## src/rtl/frame_pkg.sv

```systemverilog
// Shared types and helpers for the frame pixel engine.
package frame_pkg;

  typedef enum logic [1:0] {
    ModePass   = 2'd0,
    ModeThresh = 2'd1,
    ModeInvert = 2'd2,
    ModeWindow = 2'd3
  } mode_e;

  typedef enum logic [1:0] {
    StIdle  = 2'd0,
    StRun   = 2'd1,
    StDrain = 2'd2,
    StDone  = 2'd3
  } state_e;

  // Bits needed to index n items; never less than one.
  function automatic int unsigned addr_width(input int unsigned n);
    return (n > 1) ? $clog2(n) : 1;
  endfunction

endpackage

```

## src/rtl/tag_delay.sv

```systemverilog
// Fixed-depth delay line that carries a valid bit and a tag alongside the read data.
module tag_delay #(
  parameter int unsigned Depth = 1,
  parameter int unsigned Width = 8
) (
  input  logic             clk_i,
  input  logic             rst_i,
  input  logic             valid_i,
  input  logic [Width-1:0] data_i,
  output logic             valid_o,
  output logic [Width-1:0] data_o
);

  logic [Depth-1:0] valid_q;
  logic [Width-1:0] data_q [Depth];

  always_ff @(posedge clk_i) begin
    if (rst_i) begin
      valid_q <= '0;
      for (int i = 0; i < Depth; i++) begin
        data_q[i] <= '0;
      end
    end else begin
      valid_q[0] <= valid_i;
      data_q[0]  <= data_i;
      for (int i = 1; i < Depth; i++) begin
        valid_q[i] <= valid_q[i-1];
        data_q[i]  <= data_q[i-1];
      end
    end
  end

  assign valid_o = valid_q[Depth-1];
  assign data_o  = data_q[Depth-1];

endmodule

```

## src/rtl/frame_pixel_engine.sv

```systemverilog
// Streams one frame from a read buffer through a per-pixel operation into a write buffer.
module frame_pixel_engine
  import frame_pkg::*;
#(
  parameter int unsigned WIDTH  = 640,
  parameter int unsigned HEIGHT = 480,
  parameter int unsigned DIN_W  = 8,
  parameter int unsigned DOUT_W = 4,
  parameter int unsigned RD_LAT = 1,
  parameter int unsigned WIN_W  = 320,
  parameter int unsigned WIN_H  = 240,
  localparam int unsigned ADDR_W = addr_width(WIDTH * HEIGHT)
) (
  input  logic              clk25,
  input  logic              rst,
  input  logic              start,
  input  logic              cont,
  input  logic [1:0]        mode,
  input  logic [DIN_W-1:0]  threshold,
  input  logic [DIN_W-1:0]  din,
  output logic [ADDR_W-1:0] addr_rd,
  output logic [ADDR_W-1:0] addr_wr,
  output logic [DOUT_W-1:0] dout,
  output logic              we,
  output logic              busy,
  output logic              frame_done
);

  localparam int unsigned NPIX  = WIDTH * HEIGHT;
  localparam int unsigned X_W   = addr_width(WIDTH);
  localparam int unsigned Y_W   = addr_width(HEIGHT);
  localparam int unsigned TAG_W = ADDR_W + X_W + Y_W;
  localparam int unsigned X_LO  = (WIDTH - WIN_W) / 2;
  localparam int unsigned X_HI  = (WIDTH + WIN_W) / 2;
  localparam int unsigned Y_LO  = (HEIGHT - WIN_H) / 2;
  localparam int unsigned Y_HI  = (HEIGHT + WIN_H) / 2;
  localparam logic [ADDR_W-1:0] LastAddr = ADDR_W'(NPIX - 1);
  localparam logic [X_W-1:0]    LastX    = X_W'(WIDTH - 1);
  localparam logic [Y_W-1:0]    LastY    = Y_W'(HEIGHT - 1);
  localparam logic [2:0]        DrainEnd = 3'(RD_LAT + 1);

  state_e             state_q, state_d;
  mode_e              mode_q;
  logic [DIN_W-1:0]   thresh_q;
  logic [ADDR_W-1:0]  addr_rd_q, addr_wr_q;
  logic [X_W-1:0]     x_q;
  logic [Y_W-1:0]     y_q;
  logic [2:0]         drain_q;
  logic [DOUT_W-1:0]  dout_q;
  logic               we_q, busy_q, done_q;
  logic               frame_start;

  logic               tag_valid;
  logic [TAG_W-1:0]   tag_data;
  logic [ADDR_W-1:0]  tag_addr;
  logic [X_W-1:0]     tag_x;
  logic [Y_W-1:0]     tag_y;
  logic [DOUT_W-1:0]  pass_px, pix;
  logic               in_win;

  tag_delay #(
    .Depth(RD_LAT),
    .Width(TAG_W)
  ) u_tag_delay (
    .clk_i  (clk25),
    .rst_i  (rst),
    .valid_i(state_q == StRun),
    .data_i ({addr_rd_q, x_q, y_q}),
    .valid_o(tag_valid),
    .data_o (tag_data)
  );

  assign {tag_addr, tag_x, tag_y} = tag_data;

  always_comb begin
    state_d = state_q;
    unique case (state_q)
      StIdle:  if (start || cont) state_d = StRun;
      StRun:   if (addr_rd_q == LastAddr) state_d = StDrain;
      // Hold DRAIN one cycle past the last write so DONE lands on the second idle cycle.
      StDrain: if (drain_q == DrainEnd) state_d = StDone;
      StDone:  state_d = (start || cont) ? StRun : StIdle;
    endcase
  end

  assign frame_start = (state_d == StRun) && (state_q != StRun);

  assign pass_px = din[DIN_W-1 -: DOUT_W];
  assign in_win  = (32'(tag_x) >= X_LO) && (32'(tag_x) < X_HI) &&
                   (32'(tag_y) >= Y_LO) && (32'(tag_y) < Y_HI);

  always_comb begin
    pix = '0;
    unique case (mode_q)
      ModePass:   pix = pass_px;
      ModeThresh: pix = (din >= thresh_q) ? '1 : '0;
      ModeInvert: pix = ~pass_px;
      ModeWindow: pix = in_win ? pass_px : '0;
    endcase
  end

  always_ff @(posedge clk25) begin
    if (rst) begin
      state_q   <= StIdle;
      mode_q    <= ModePass;
      thresh_q  <= '0;
      addr_rd_q <= '0;
      x_q       <= '0;
      y_q       <= '0;
      drain_q   <= '0;
      we_q      <= 1'b0;
      addr_wr_q <= '0;
      dout_q    <= '0;
      busy_q    <= 1'b0;
      done_q    <= 1'b0;
    end else begin
      state_q <= state_d;
      busy_q  <= (state_d == StRun) || (state_d == StDrain);
      done_q  <= (state_d == StDone);

      if (frame_start) begin
        mode_q    <= mode_e'(mode);
        thresh_q  <= threshold;
        addr_rd_q <= '0;
        x_q       <= '0;
        y_q       <= '0;
      end else if (state_q == StRun) begin
        if (state_d == StRun) addr_rd_q <= addr_rd_q + ADDR_W'(1);
        if (x_q == LastX) begin
          x_q <= '0;
          y_q <= (y_q == LastY) ? '0 : y_q + Y_W'(1);
        end else begin
          x_q <= x_q + X_W'(1);
        end
      end

      drain_q <= (state_q == StDrain) ? drain_q + 3'd1 : 3'd0;

      we_q <= tag_valid;
      if (tag_valid) begin
        addr_wr_q <= tag_addr;
        dout_q    <= pix;
      end
    end
  end

  assign addr_rd    = addr_rd_q;
  assign addr_wr    = addr_wr_q;
  assign dout       = dout_q;
  assign we         = we_q;
  assign busy       = busy_q;
  assign frame_done = done_q;

endmodule
```

## config.mk

```make
export PLATFORM = ihp-sg13g2
export DESIGN_NAME = frame_pixel_engine
export DESIGN_NICKNAME = d
export VERILOG_FILES = /design/src/rtl/frame_pkg.sv /design/src/rtl/tag_delay.sv /design/src/rtl/frame_pixel_engine.sv
export SDC_FILE = /design/constraint.sdc
export NUM_CORES = 1
export LEC_CHECK = 0
export BUFFER_PORTS_ARGS = -buffer_cell sg13g2_buf_2
export CORE_MARGIN = 20
export CORE_UTILIZATION = 25
export CTS_CLUSTER_SIZE = 4
export DETAILED_ROUTE_END_ITERATION = 10
export PLACE_DENSITY = 0.44
export SKIP_LAST_GASP = 1
export SLEW_MARGIN = 20
export SYNTH_ARGS = -nofsm -noshare
export SYNTH_HDL_FRONTEND = slang
export SYNTH_SLANG_ARGS = --single-unit
```

## constraint.sdc

```tcl
create_clock -name clk25 -period 1.4 [get_ports clk25]
set_input_delay 0.14 -clock clk25 [delete_from_list [all_inputs] [get_ports clk25]]
set_output_delay 0.14 -clock clk25 [all_outputs]
set_load 0.03 [all_outputs]
```

==> results of run 1 <==
## cell usage after synthesis
| cell | count | share of area |
|---|---|---|
| nand4_1 | 9 | 0.011 |
| nand2_1 | 52 | 0.041 |
| a221oi_1 | 12 | 0.019 |
| inv_1 | 23 | 0.014 |
| a21oi_1 | 45 | 0.044 |
| o21ai_1 | 9 | 0.0089 |
| or2_1 | 2 | 0.0020 |
| dfrbpq_1 | 110 | 0.59 |
| nand2b_1 | 28 | 0.028 |
| and4_2 | 1 | 0.0018 |
| or3_1 | 4 | 0.0055 |
| nor4_2 | 3 | 0.0071 |
| nor2b_2 | 1 | 0.0014 |
| buf_8 | 1 | 0.0026 |
| buf_2 | 1 | 0.00099 |
| and2_1 | 10 | 0.0099 |
| nor4_1 | 4 | 0.0047 |
| xor2_1 | 16 | 0.025 |
| buf_4 | 1 | 0.0016 |
| and3_1 | 1 | 0.0014 |
| tiehi | 1 | 0.00079 |
| nor2b_1 | 29 | 0.029 |
| buf_1 | 46 | 0.036 |
| and4_1 | 4 | 0.0063 |
| nand3_1 | 12 | 0.012 |
| xnor2_1 | 18 | 0.028 |
| nand3b_1 | 4 | 0.0055 |
| nor3_1 | 15 | 0.015 |
| nor2_1 | 55 | 0.043 |
| a21o_1 | 5 | 0.0069 |
## cell usage in the layout, fill, tap and decap left out
master / netlist / layout
dfrbpq_1: 110 / 110
tiehi: 1 / 110
buf_2: 1 / 72
nor2_1: 55 / 55
nand2_1: 52 / 52
buf_1: 46 / 46
a21oi_1: 45 / 44
nor2b_1: 29 / 29
nand2b_1: 28 / 28
inv_1: 23 / 25
xnor2_1: 18 / 18
xor2_1: 16 / 16
buf_16: 0 / 16
nor3_1: 15 / 15
nand3_1: 12 / 12
a221oi_1: 12 / 12
and2_1: 10 / 10
nand4_1: 9 / 9
o21ai_1: 9 / 9
a21o_1: 5 / 5
and4_1: 4 / 4
nor4_2: 3 / 4
nand3b_1: 4 / 4
or3_1: 4 / 4
dlygate4sd3_1: 0 / 4
nor4_1: 4 / 3
or2_1: 2 / 2
buf_8: 1 / 2
buf_4: 1 / 2
and3_1: 1 / 1
nor2b_2: 1 / 1
a21oi_2: 0 / 1
and4_2: 1 / 1
## layer usage
metal | wire length, um | global-route usage | vias to the layer above
Metal5 | 0 | 0 | -
Metal4 | 14 | 0 | 0
Metal3 | 7610 | 0.0718 | 8
Metal2 | 8540 | 0.0976 | 1609
Metal1 | - | - | 2089
## layout make-up
class	instances	area, um2	share of cell area
flip-flops and latches	110	5390	0.470
multi-input cells	339	3290	0.287
repair buffers	125	1100	0.0963
tie cells	110	798	0.0696
clock buffers	17	749	0.0653
inverters	23	125	0.0109
clock inverters	2	10.9	0.000949
## state kept, by name, indices dropped and copies added, names as in the netlist
signal / cells
u_tag_delay.data_q: 30
addr_rd: 19
addr_wr: 19
x_q: 10
y_q: 9
thresh_q: 8
dout: 4
drain_q: 3
mode_q: 2
state_q: 2
busy: 1
frame_done: 1
u_tag_delay.valid_o: 1
we: 1
## through the flow
stage                     setup TNS (ns)  std cells  total power [mW]  hold WS (ns)
final                                  0        726              7.20        0.0237
after detailed placement               0        703              4.65         0.275
after global routing             -0.0727        726              7.43     0.0000166
after floorplan                        0        631              4.55         0.246
after CTS                              0        726              7.28       0.00299
after global placement                 0        703              4.64         0.276
## power breakdown
part | total, mW | internal [mW] | switching (mW)
clock | 2.59 | 1.72 | 0.874
combinational | 0.289 | 0.111 | 0.178
sequential | 4.32 | 4.31 | 0.0174
## worst paths after layout
| kind | from | end | slack, ns | cells after the start |
|---|---|---|---|---|
| max | addr_rd[12]$_SDFFE_PP0P_ | addr_rd[1]$_SDFFE_PP0P_ | 0.10 | 6 |
| min | threshold[2] | thresh_q[2]$_SDFFE_PP0P_ | 0.02 | 3 |
| max reg2reg | addr_rd[12]$_SDFFE_PP0P_ | addr_rd[1]$_SDFFE_PP0P_ | 0.10 | 6 |
| min reg2reg | u_tag_delay.data_q[0][19]$_SDFF_PP0_ | addr_wr[0]$_SDFFE_PP0P_ | 0.28 | 2 |
## worst reg2reg max path: stages, from the launching register on
cell	delay, ns
dfrbpq_1	0.17
nand3b_1	0.11
nor4_1	0.30
and4_1	0.34
nor3_1	0.09
xnor2_1	0.11
nor2_1	0.06
## timing repair
item,CTS,global route
setup endpoints to repair,0,11
hold buffers,4,0
endpoints found under the hold margin,4,0
resized for setup,0,3
## logic make-up after synthesis
logic type,after synthesis,share of synthesized area
simple gates,234,0.224
compound gates,71,0.0793
buf+inv,72,0.0551
other cells,1,0.000791
xor+xnor,34,0.0538
flops,110,0.587
==> metrics.csv, run 1 <==
metric,value,unit
Die X,232,um
"FF+latch count, synth",110,
Post-Synthesis Cell Area,9180,um2
drt drc,0,
P_leak,1540,nW
CP Data Required Time,1.58,ns
Skew-Pair Late Insertion Delay,0.30,ns
final setup vio count,0,
GR Util All Layers,0.0417,
Port Buf Inserts,66,
Final #Nets,748,
initial antenna violation count,0,
Final Cycle Share,0.925,
Starting Density,0.259,
Max Buffers Root-to-Sink,2,
Worst path slowest cell,and4_1,
worst-margin pin slew,0.352,ns
max frequency,772,MHz
Worst Setup End Kind,flop,
core area,35400,um2
Mapped Avg Cell Area,17.6,um2
num rows,49,
max-fanout violation count,1,
status,"finished, violations left",
Clock Sinks,110,
DP Wirelength,12.9,mm
crit path max fanout,6,
vias in the first global route,4070,
DP Area,10600,um2
pre-CTS setup slack,0.0464,ns
Yosys cell types,30,
sequential area share after synthesis,0.587,
Num CTS Buffers,17,
Die Ht,232,um
cell family with most CP delay,simple AND/OR/NAND/NOR gates,
crit-path cells,nand3b_1 > nor4_1 > and4_1 > nor3_1 > xnor2_1 > nor2_1,
CP arrival,1.47,ns
post-layout util,0.324,
DRT Wirelength,16.2,mm
drt wl/cell,22.3,um
final hold vios,0,
Worst setup SP type,flop,
first-pass GRT wire length,25.6,mm
htree depth,4,
P&R area growth vs syn,25.0,%
max_slew headroom,0.860,
GPL Wtd Cong,0.525,
crit path kind,reg -> reg,
Filler cells,2337,
HP Class,in -> reg,
DRT iter0 DRCs,93,
routed vias,3706,
failing checks,max-fanout violations,
vias per cell,5.10,
antenna fix cells,0,
postcts setup bufs,0,
number of detailed-route iterations in the first pass,4,
RSZ-0062 raised after global routing,yes,
global-route congestion overflow total,0,
Peak supply drop,0.0165,V
final worst clock skew,0.00312,ns
Final WS setup,0.105,ns
Tapcell Cnt,0,
Worst-path clk slew,0.03,ns
TritonCTS clock tree,built,
Crit path buffers/inverters,0,
Tmin final,1.30,ns
Final Max Tran Viols,0,
P per Cell Area,628,nW/um2
Clock Tree Root,buf_8,
pin count of the biggest net entering global routing,17,
yosys warns,1,
# IOs,67,
Post-Syn Instances,522,
"slowest stage delay, CP",0.34,ns
Die ar.,53600,um2
Post-DRT Antenna Nets,0,
maxcap violations,0,
fin area,11500,um2
share of cells above drive strength 1,0.136,
No activity file was read; power rests on OpenSTA's default activity.
==> inputs of run 2 (changes only) <==
Settings changed: CORE_MARGIN 20 to 17, PLACE_DENSITY 0.44 to 0.42, TNS_END_PERCENT set to 50.
Clock period 1.4 ns to 1.3 ns, I/O delays scaled along.
==> run 2 against run 1 <==
Net effect: the flow still finishes with violations (max-fanout violations); sequential cell count unchanged; critical path depth up 1; critical path type unchanged; clock power up 8.5%; final area up 1.3%; highest routed layer unchanged; clock skew up 0.0042 ns.
==> metrics.csv, run 2 (synthesis gave the netlist of run 1 again) <==
metric,value,unit,change
Final #Nets,763,,was 748
DRT iter0 DRCs,172,,was 93
Filler cells,2400,,was 2337
Die X,226,um,was 232 um
max_slew headroom,0.884,,was 0.860
TritonCTS clock tree,built,,unchanged
crit path kind,reg -> reg,,unchanged
Critical Path Stages,7,,was 6
DP Wirelength,12.7,mm,was 12.9 mm
routed vias,3809,,was 3706
Tmin final,1.27,ns,was 1.30 ns
worst-margin pin slew,0.292,ns,was 0.352 ns
RSZ-0062 raised after global routing,yes,,unchanged
crit path max fanout,4,,was 6
Crit path buffers/inverters,1,,was 0
Final WS setup,0.0315,ns,was 0.105 ns
GR Util All Layers,0.0450,,was 0.0417
Worst Setup End Kind,flop,,unchanged
drt wl/cell,22.0,um,was 22.3 um
num rows,50,,was 49
final setup vio count,0,,unchanged
setup_tns,0,ns,unchanged
htree depth,4,,unchanged
status,"finished, violations left",,unchanged
CP Data Required Time,1.47,ns,was 1.58 ns
P_leak,1570,nW,was 1540 nW
core area,36100,um2,was 35400 um2
max FFs per register,30,,unchanged
Skew-Pair Late Insertion Delay,0.30,ns,about the same
DRT Wirelength,16.3,mm,was 16.2 mm
Clock Tree Root,buf_8,,unchanged
vias in the first global route,4104,,was 4070
Post-DRT Antenna Nets,0,,unchanged
worst-case reg-to-reg path depth,7,,was 6
pre-CTS setup slack,-0.00114,ns,was 0.0464 ns
Final Max Tran Viols,0,,unchanged
number of detailed-route iterations in the first pass,4,,unchanged
Port Buf Inserts,66,,unchanged
max frequency,788,MHz,was 772 MHz
most frequent cells in the layout,"tiehi (110), dfrbpq_1 (108), buf_2 (71)",,"was dfrbpq_1 (110), tiehi (110), buf_2 (72)"
Starting Density,0.254,,was 0.259
P&R area growth vs syn,26.5,%,was 25.0%
P per Cell Area,671,nW/um2,was 628 nW/um2
Peak supply drop,0.0107,V,was 0.0165 V
initial antenna violation count,0,,unchanged
Num CTS Buffers,17,,unchanged
antenna fix cells,0,,unchanged
hold path depth,3,,unchanged
CP arrival,1.44,ns,was 1.47 ns
Worst setup SP type,flop,,unchanged
global-route congestion overflow total,0,,unchanged
Worst-path clk slew,0.03,ns,about the same
crit-path cells,and2_1 > and4_2 > nand4_1 > buf_4 > nor4_2 > nand3b_1 > a21oi_1,,was nand3b_1 > nor4_1 > and4_1 > nor3_1 > xnor2_1 > nor2_1
share of cells above drive strength 1,0.138,,was 0.136
max-fanout violation count,1,,unchanged
Final Cycle Share,0.976,,was 0.925
maxcap violations,0,,unchanged
first-pass GRT wire length,26.2,mm,was 25.6 mm
HP Class,in -> reg,,unchanged
pin count of the biggest net entering global routing,17,,unchanged
Die ar.,50900,um2,was 53600 um2
cell family with most CP delay,simple AND/OR/NAND/NOR gates,,unchanged
"most common cell after layout, fill and taps aside",tiehi,,
drt drc,0,,unchanged
# IOs,67,,unchanged
Tapcell Cnt,0,,unchanged
Clock Sinks,110,,unchanged
failing checks,max-fanout violations,,unchanged
vias per cell,5.14,,was 5.10
GPL Wtd Cong,0.446,,was 0.525
Worst path slowest cell,nor4_2,,was and4_1
Die Ht,226,um,was 232 um
final hold vios,0,,unchanged
Top reg by flops,u_tag_delay.data_q,,unchanged
"slowest stage delay, CP",0.22,ns,was 0.34 ns
Max Buffers Root-to-Sink,2,,unchanged
final worst clock skew,0.00734,ns,was 0.00312 ns
-- run 2: cell count changes in the layout (fill, tap and decap cells not counted), moves of 2 or more --
cell | previous run | this run
dfrbpq_1 | 110 | 108
dfrbpq_2 | 0 | 2
dlygate4sd3_1 | 4 | 7
buf_1 | 46 | 59
-- run 2: metal layers --
layer,vias to the layer above,track usage,part of all wire,routed length (um)
Metal4,0,0,0.0066,108
Metal5,-,0,0,0
Metal3,29,0.0774,0.47,7700
Metal2,1662,0.105,0.52,8470
Metal1,2118,-,-,-
-- run 2: area by class of cell --
class / count / area, um2 / share of cell area
Clock buffer: 17 / 749 / 0.0645
Clock inverter: 2 / 10.9 / 0.000937
Inverter: 23 / 125 / 0.0108
Multi-Input combinational cell: 339 / 3310 / 0.285
Sequential cell: 110 / 5390 / 0.464
Tie cell: 110 / 798 / 0.0687
Timing Repair Buffer: 140 / 1230 / 0.106
-- run 2: path summary, 6_finish.rpt --
kind,from,to,slack [ns]
worst max register to register,x_q[1]$_SDFFE_PP0P_,y_q[5]$_SDFFE_PP0P_,0.03
worst max-delay path,x_q[1]$_SDFFE_PP0P_,y_q[5]$_SDFFE_PP0P_,0.03
worst min-delay path,threshold[7],thresh_q[7]$_SDFFE_PP0P_,0.03
worst min register to register,u_tag_delay.data_q[0][33]$_SDFF_PP0_,addr_wr[14]$_SDFFE_PP0P_,0.28
-- run 2: tightest hold or removal path: stages --
cell and delay (ns):
buf_2 0.06, nand2_1 0.04, a21oi_1 0.06
-- run 2: stage by stage --
step                      power (mW)  hold WS [ns]   util  instance area (um2)  std cells
after floorplan                 4.90         0.236      -                 9970        631
after global placement          5.00         0.270  0.295                10700        710
after detailed placement        5.00         0.276  0.295                10700        710
after CTS                       7.87       0.00761  0.320                11500        737
after global routing            8.04       0.00469  0.322                11600        741
final                           7.79        0.0258  0.322                11600        741
-- run 2: timing repair --
action                                  CTS  global route
setup buffers                             1             4
pin swaps                                 3             9
endpoints found under the hold margin     7             0
gates resized for setup                   0             7
hold buffers                              7             0
endpoints found under the setup margin    1            22
-- run 2: power by group --
group / switching (mW) / internal (mW)
clock: 0.964 / 1.85
combinational: 0.196 / 0.124
sequential: 0.0177 / 4.64
total: 1.18 / 6.61
==> inputs of run 3 (changes only) <==
Settings changed: RECOVER_POWER set to 25, REMOVE_ABC_BUFFERS set to 1, SYNTH_HIERARCHICAL set to 1.
==> run 3 against run 2 <==
Net effect: the run still ends with max-fanout violations unresolved; clock power barely moved; critical path depth did not move; area after synthesis fell by 1.4%; sequential share of layout area rose by 1.2 points; clock skew rose by 0.0055 ns; register-to-register slack barely moved; synthesized cell count fell by 5.9%; worst setup slack improved by 0.0026 ns.
==> metrics.csv, run 3 <==
metric,value,unit,change
DRT iter0 DRCs,89,,was 172
DP Area,10500,um2,was 10700 um2
Worst Setup End Kind,flop,,unchanged
worst min-delay path startpoint,mode[0],,was threshold[7]
Sequential Power Share,0.601,,was 0.598
crit path max fanout,8,,was 4
core area,35100,um2,was 36100 um2
Post-Synthesis Cell Area,9050,um2,was 9180 um2
crit path kind,reg -> reg,,unchanged
CP Data Required Time,1.48,ns,was 1.47 ns
share of cells above drive strength 1,0.149,,was 0.138
global-route congestion overflow total,0,,unchanged
number of detailed-route iterations in the first pass,4,,unchanged
Sw Pwr,1.15,mW,was 1.18 mW
Setup crit start,state_q[1]$_SDFF_PP0_,,was x_q[1]$_SDFFE_PP0P_
Final Max Tran Viols,0,,unchanged
Peak supply drop,0.0117,V,was 0.0107 V
routed vias,3625,,was 3809
Clock Tree Root,buf_8,,unchanged
maxcap violations,0,,unchanged
most frequent cells in the layout,"tiehi (110), dfrbpq_1 (109), buf_2 (72)",,"was tiehi (110), dfrbpq_1 (108), buf_2 (71)"
Final WS setup,0.0341,ns,was 0.0315 ns
Post-Syn Instances,491,,was 522
failing checks,max-fanout violations,,unchanged
drt wl/cell,22.3,um,was 22.0 um
Tapcell Cnt,0,,unchanged
# IOs,67,,unchanged
DP Wirelength,12.4,mm,was 12.7 mm
first-pass GRT wire length,25.0,mm,was 26.2 mm
max FFs per register,30,,unchanged
initial antenna violation count,0,,unchanged
num rows,49,,was 50
Final Cycle Share,0.974,,was 0.976
Worst path slowest cell,and3_1,,was nor4_2
htree depth,4,,unchanged
vias in the first global route,3839,,was 4104
pre-CTS setup slack,0.0207,ns,was -0.00114 ns
Tmin final,1.27,ns,about the same
pin count of the biggest net entering global routing,17,,unchanged
non-filler cells in the finished layout,706,,was 741
worst-margin pin slew,0.341,ns,was 0.292 ns
Worst-path clk slew,0.03,ns,about the same
hold-fix buffers at CTS,0,,was 7
P per Cell Area,685,nW/um2,was 671 nW/um2
Pint,6.60,mW,was 6.61 mW
CP arrival,1.45,ns,was 1.44 ns
Post-DRT Antenna Nets,0,,unchanged
combinational share of power,0.039,,was 0.041
drt drc,0,,unchanged
GR Util All Layers,0.0434,,was 0.0450
final setup vio count,0,,unchanged
fin area,11300,um2,was 11600 um2
max_slew headroom,0.864,,was 0.884
Clock Sinks,110,,unchanged
final hold vios,0,,unchanged
placed cells,685,,was 710
max frequency,790,MHz,was 788 MHz
"most common cell after layout, fill and taps aside",tiehi,,unchanged
TritonCTS clock tree,built,,unchanged
vias per cell,5.13,,was 5.14
setup_tns,0,ns,unchanged
Die X,224,um,was 226 um
cell family with most CP delay,simple AND/OR/NAND/NOR gates,,unchanged
P&R area growth vs syn,25.1,%,was 26.5%
RSZ-0062 raised after global routing,yes,,unchanged
"slowest stage delay, CP",0.22,ns,about the same
GPL Wtd Cong,0.486,,was 0.446
max-fanout violation count,1,,unchanged
DRT Wirelength,15.7,mm,was 16.3 mm
Pwr Total,7.75,mW,was 7.79 mW
P_leak,1530,nW,was 1570 nW
status,"finished, violations left",,unchanged
Die Ht,224,um,was 226 um
Crit path buffers/inverters,2,,was 1
antenna fix cells,0,,unchanged
origin of the critical flop-to-flop path,state_q[1]$_SDFF_PP0_,,was x_q[1]$_SDFFE_PP0P_
Die ar.,50300,um2,was 50900 um2
Final Hold Slack,0.0403,ns,was 0.0258 ns
Top reg by flops,u_tag_delay/data_q,,was u_tag_delay.data_q
Num CTS Buffers,17,,unchanged
HP Class,in -> reg,,unchanged
post-layout util,0.322,,about the same
crit-path cells,nand2b_2 > inv_2 > and3_1 > o21ai_1 > buf_1 > or3_1 > a21oi_1,,was and2_1 > and4_2 > nand4_1 > buf_4 > nor4_2 > nand3b_1 > a21oi_1
clock power share,0.360,,was 0.361
Final #Nets,728,,was 763
Skew-Pair Late Insertion Delay,0.31,ns,was 0.30 ns
Max Buffers Root-to-Sink,2,,unchanged
Worst setup SP type,flop,,unchanged
Mapped Avg Cell Area,18.4,um2,was 17.6 um2
switching share of power,0.148,,was 0.151
final worst clock skew,0.0129,ns,was 0.00734 ns
yosys warns,4,,was 1
Starting Density,0.258,,was 0.254
Port Buf Inserts,66,,unchanged
run 3: final cells by class:
class / instances / area [um2]
Clock buffer: 17 / 749
Sequential cell: 110 / 5390
Clock inverter: 2 / 10.9
Timing Repair Buffer: 113 / 1000
Inverter: 20 / 111
Fill cell: 2330 / 23800
Tie cell: 110 / 798
Multi-Input combinational cell: 334 / 3260
run 3: power by group through the flow:
stage          Clock, mW  Sequential (mW)  Combinational, mW
3_3_place_gp           0             4.70              0.305
4_1_cts             2.88             4.66              0.311
5_1_grt             3.01             4.66              0.349
2_1_floorplan          0             4.72              0.153
6_report            2.79             4.66              0.305
3_5_place_dp           0             4.70              0.310
run 3: worst register-to-register path: stages (launching register included):
cell      delay (ns)
dfrbpq_1        0.19
nand2b_2        0.16
inv_2           0.10
and3_1          0.22
o21ai_1         0.10
buf_1           0.16
or3_1           0.16
a21oi_1         0.08
run 3: final timing paths:
path	end	slack, ns	depth (start not counted)
worst max-delay path	addr_rd[9]$_SDFFE_PP0P_	0.03	7
worst min-delay path	mode_q[0]$_SDFFE_PP0P_	0.04	3
worst max register to register	addr_rd[9]$_SDFFE_PP0P_	0.03	7
worst min register to register	addr_wr[2]$_SDFFE_PP0P_	0.28	2
run 3: per-layer routing:
layer / GRT usage / vias up / routed length [um] / part of all wire
Metal2: 0.108 / 1547 / 8760 / 0.56
Metal4: 0 / 0 / 115 / 0.0073
Metal5: 0 / - / 0 / 0
Metal1: - / 2048 / - / -
Metal3: 0.0695 / 30 / 6860 / 0.44
run 3: repair_timing:
action | in CTS | in global routing
setup buffers | 0 | 2
resized for setup | 0 | 5
setup endpoints to repair | 0 | 21
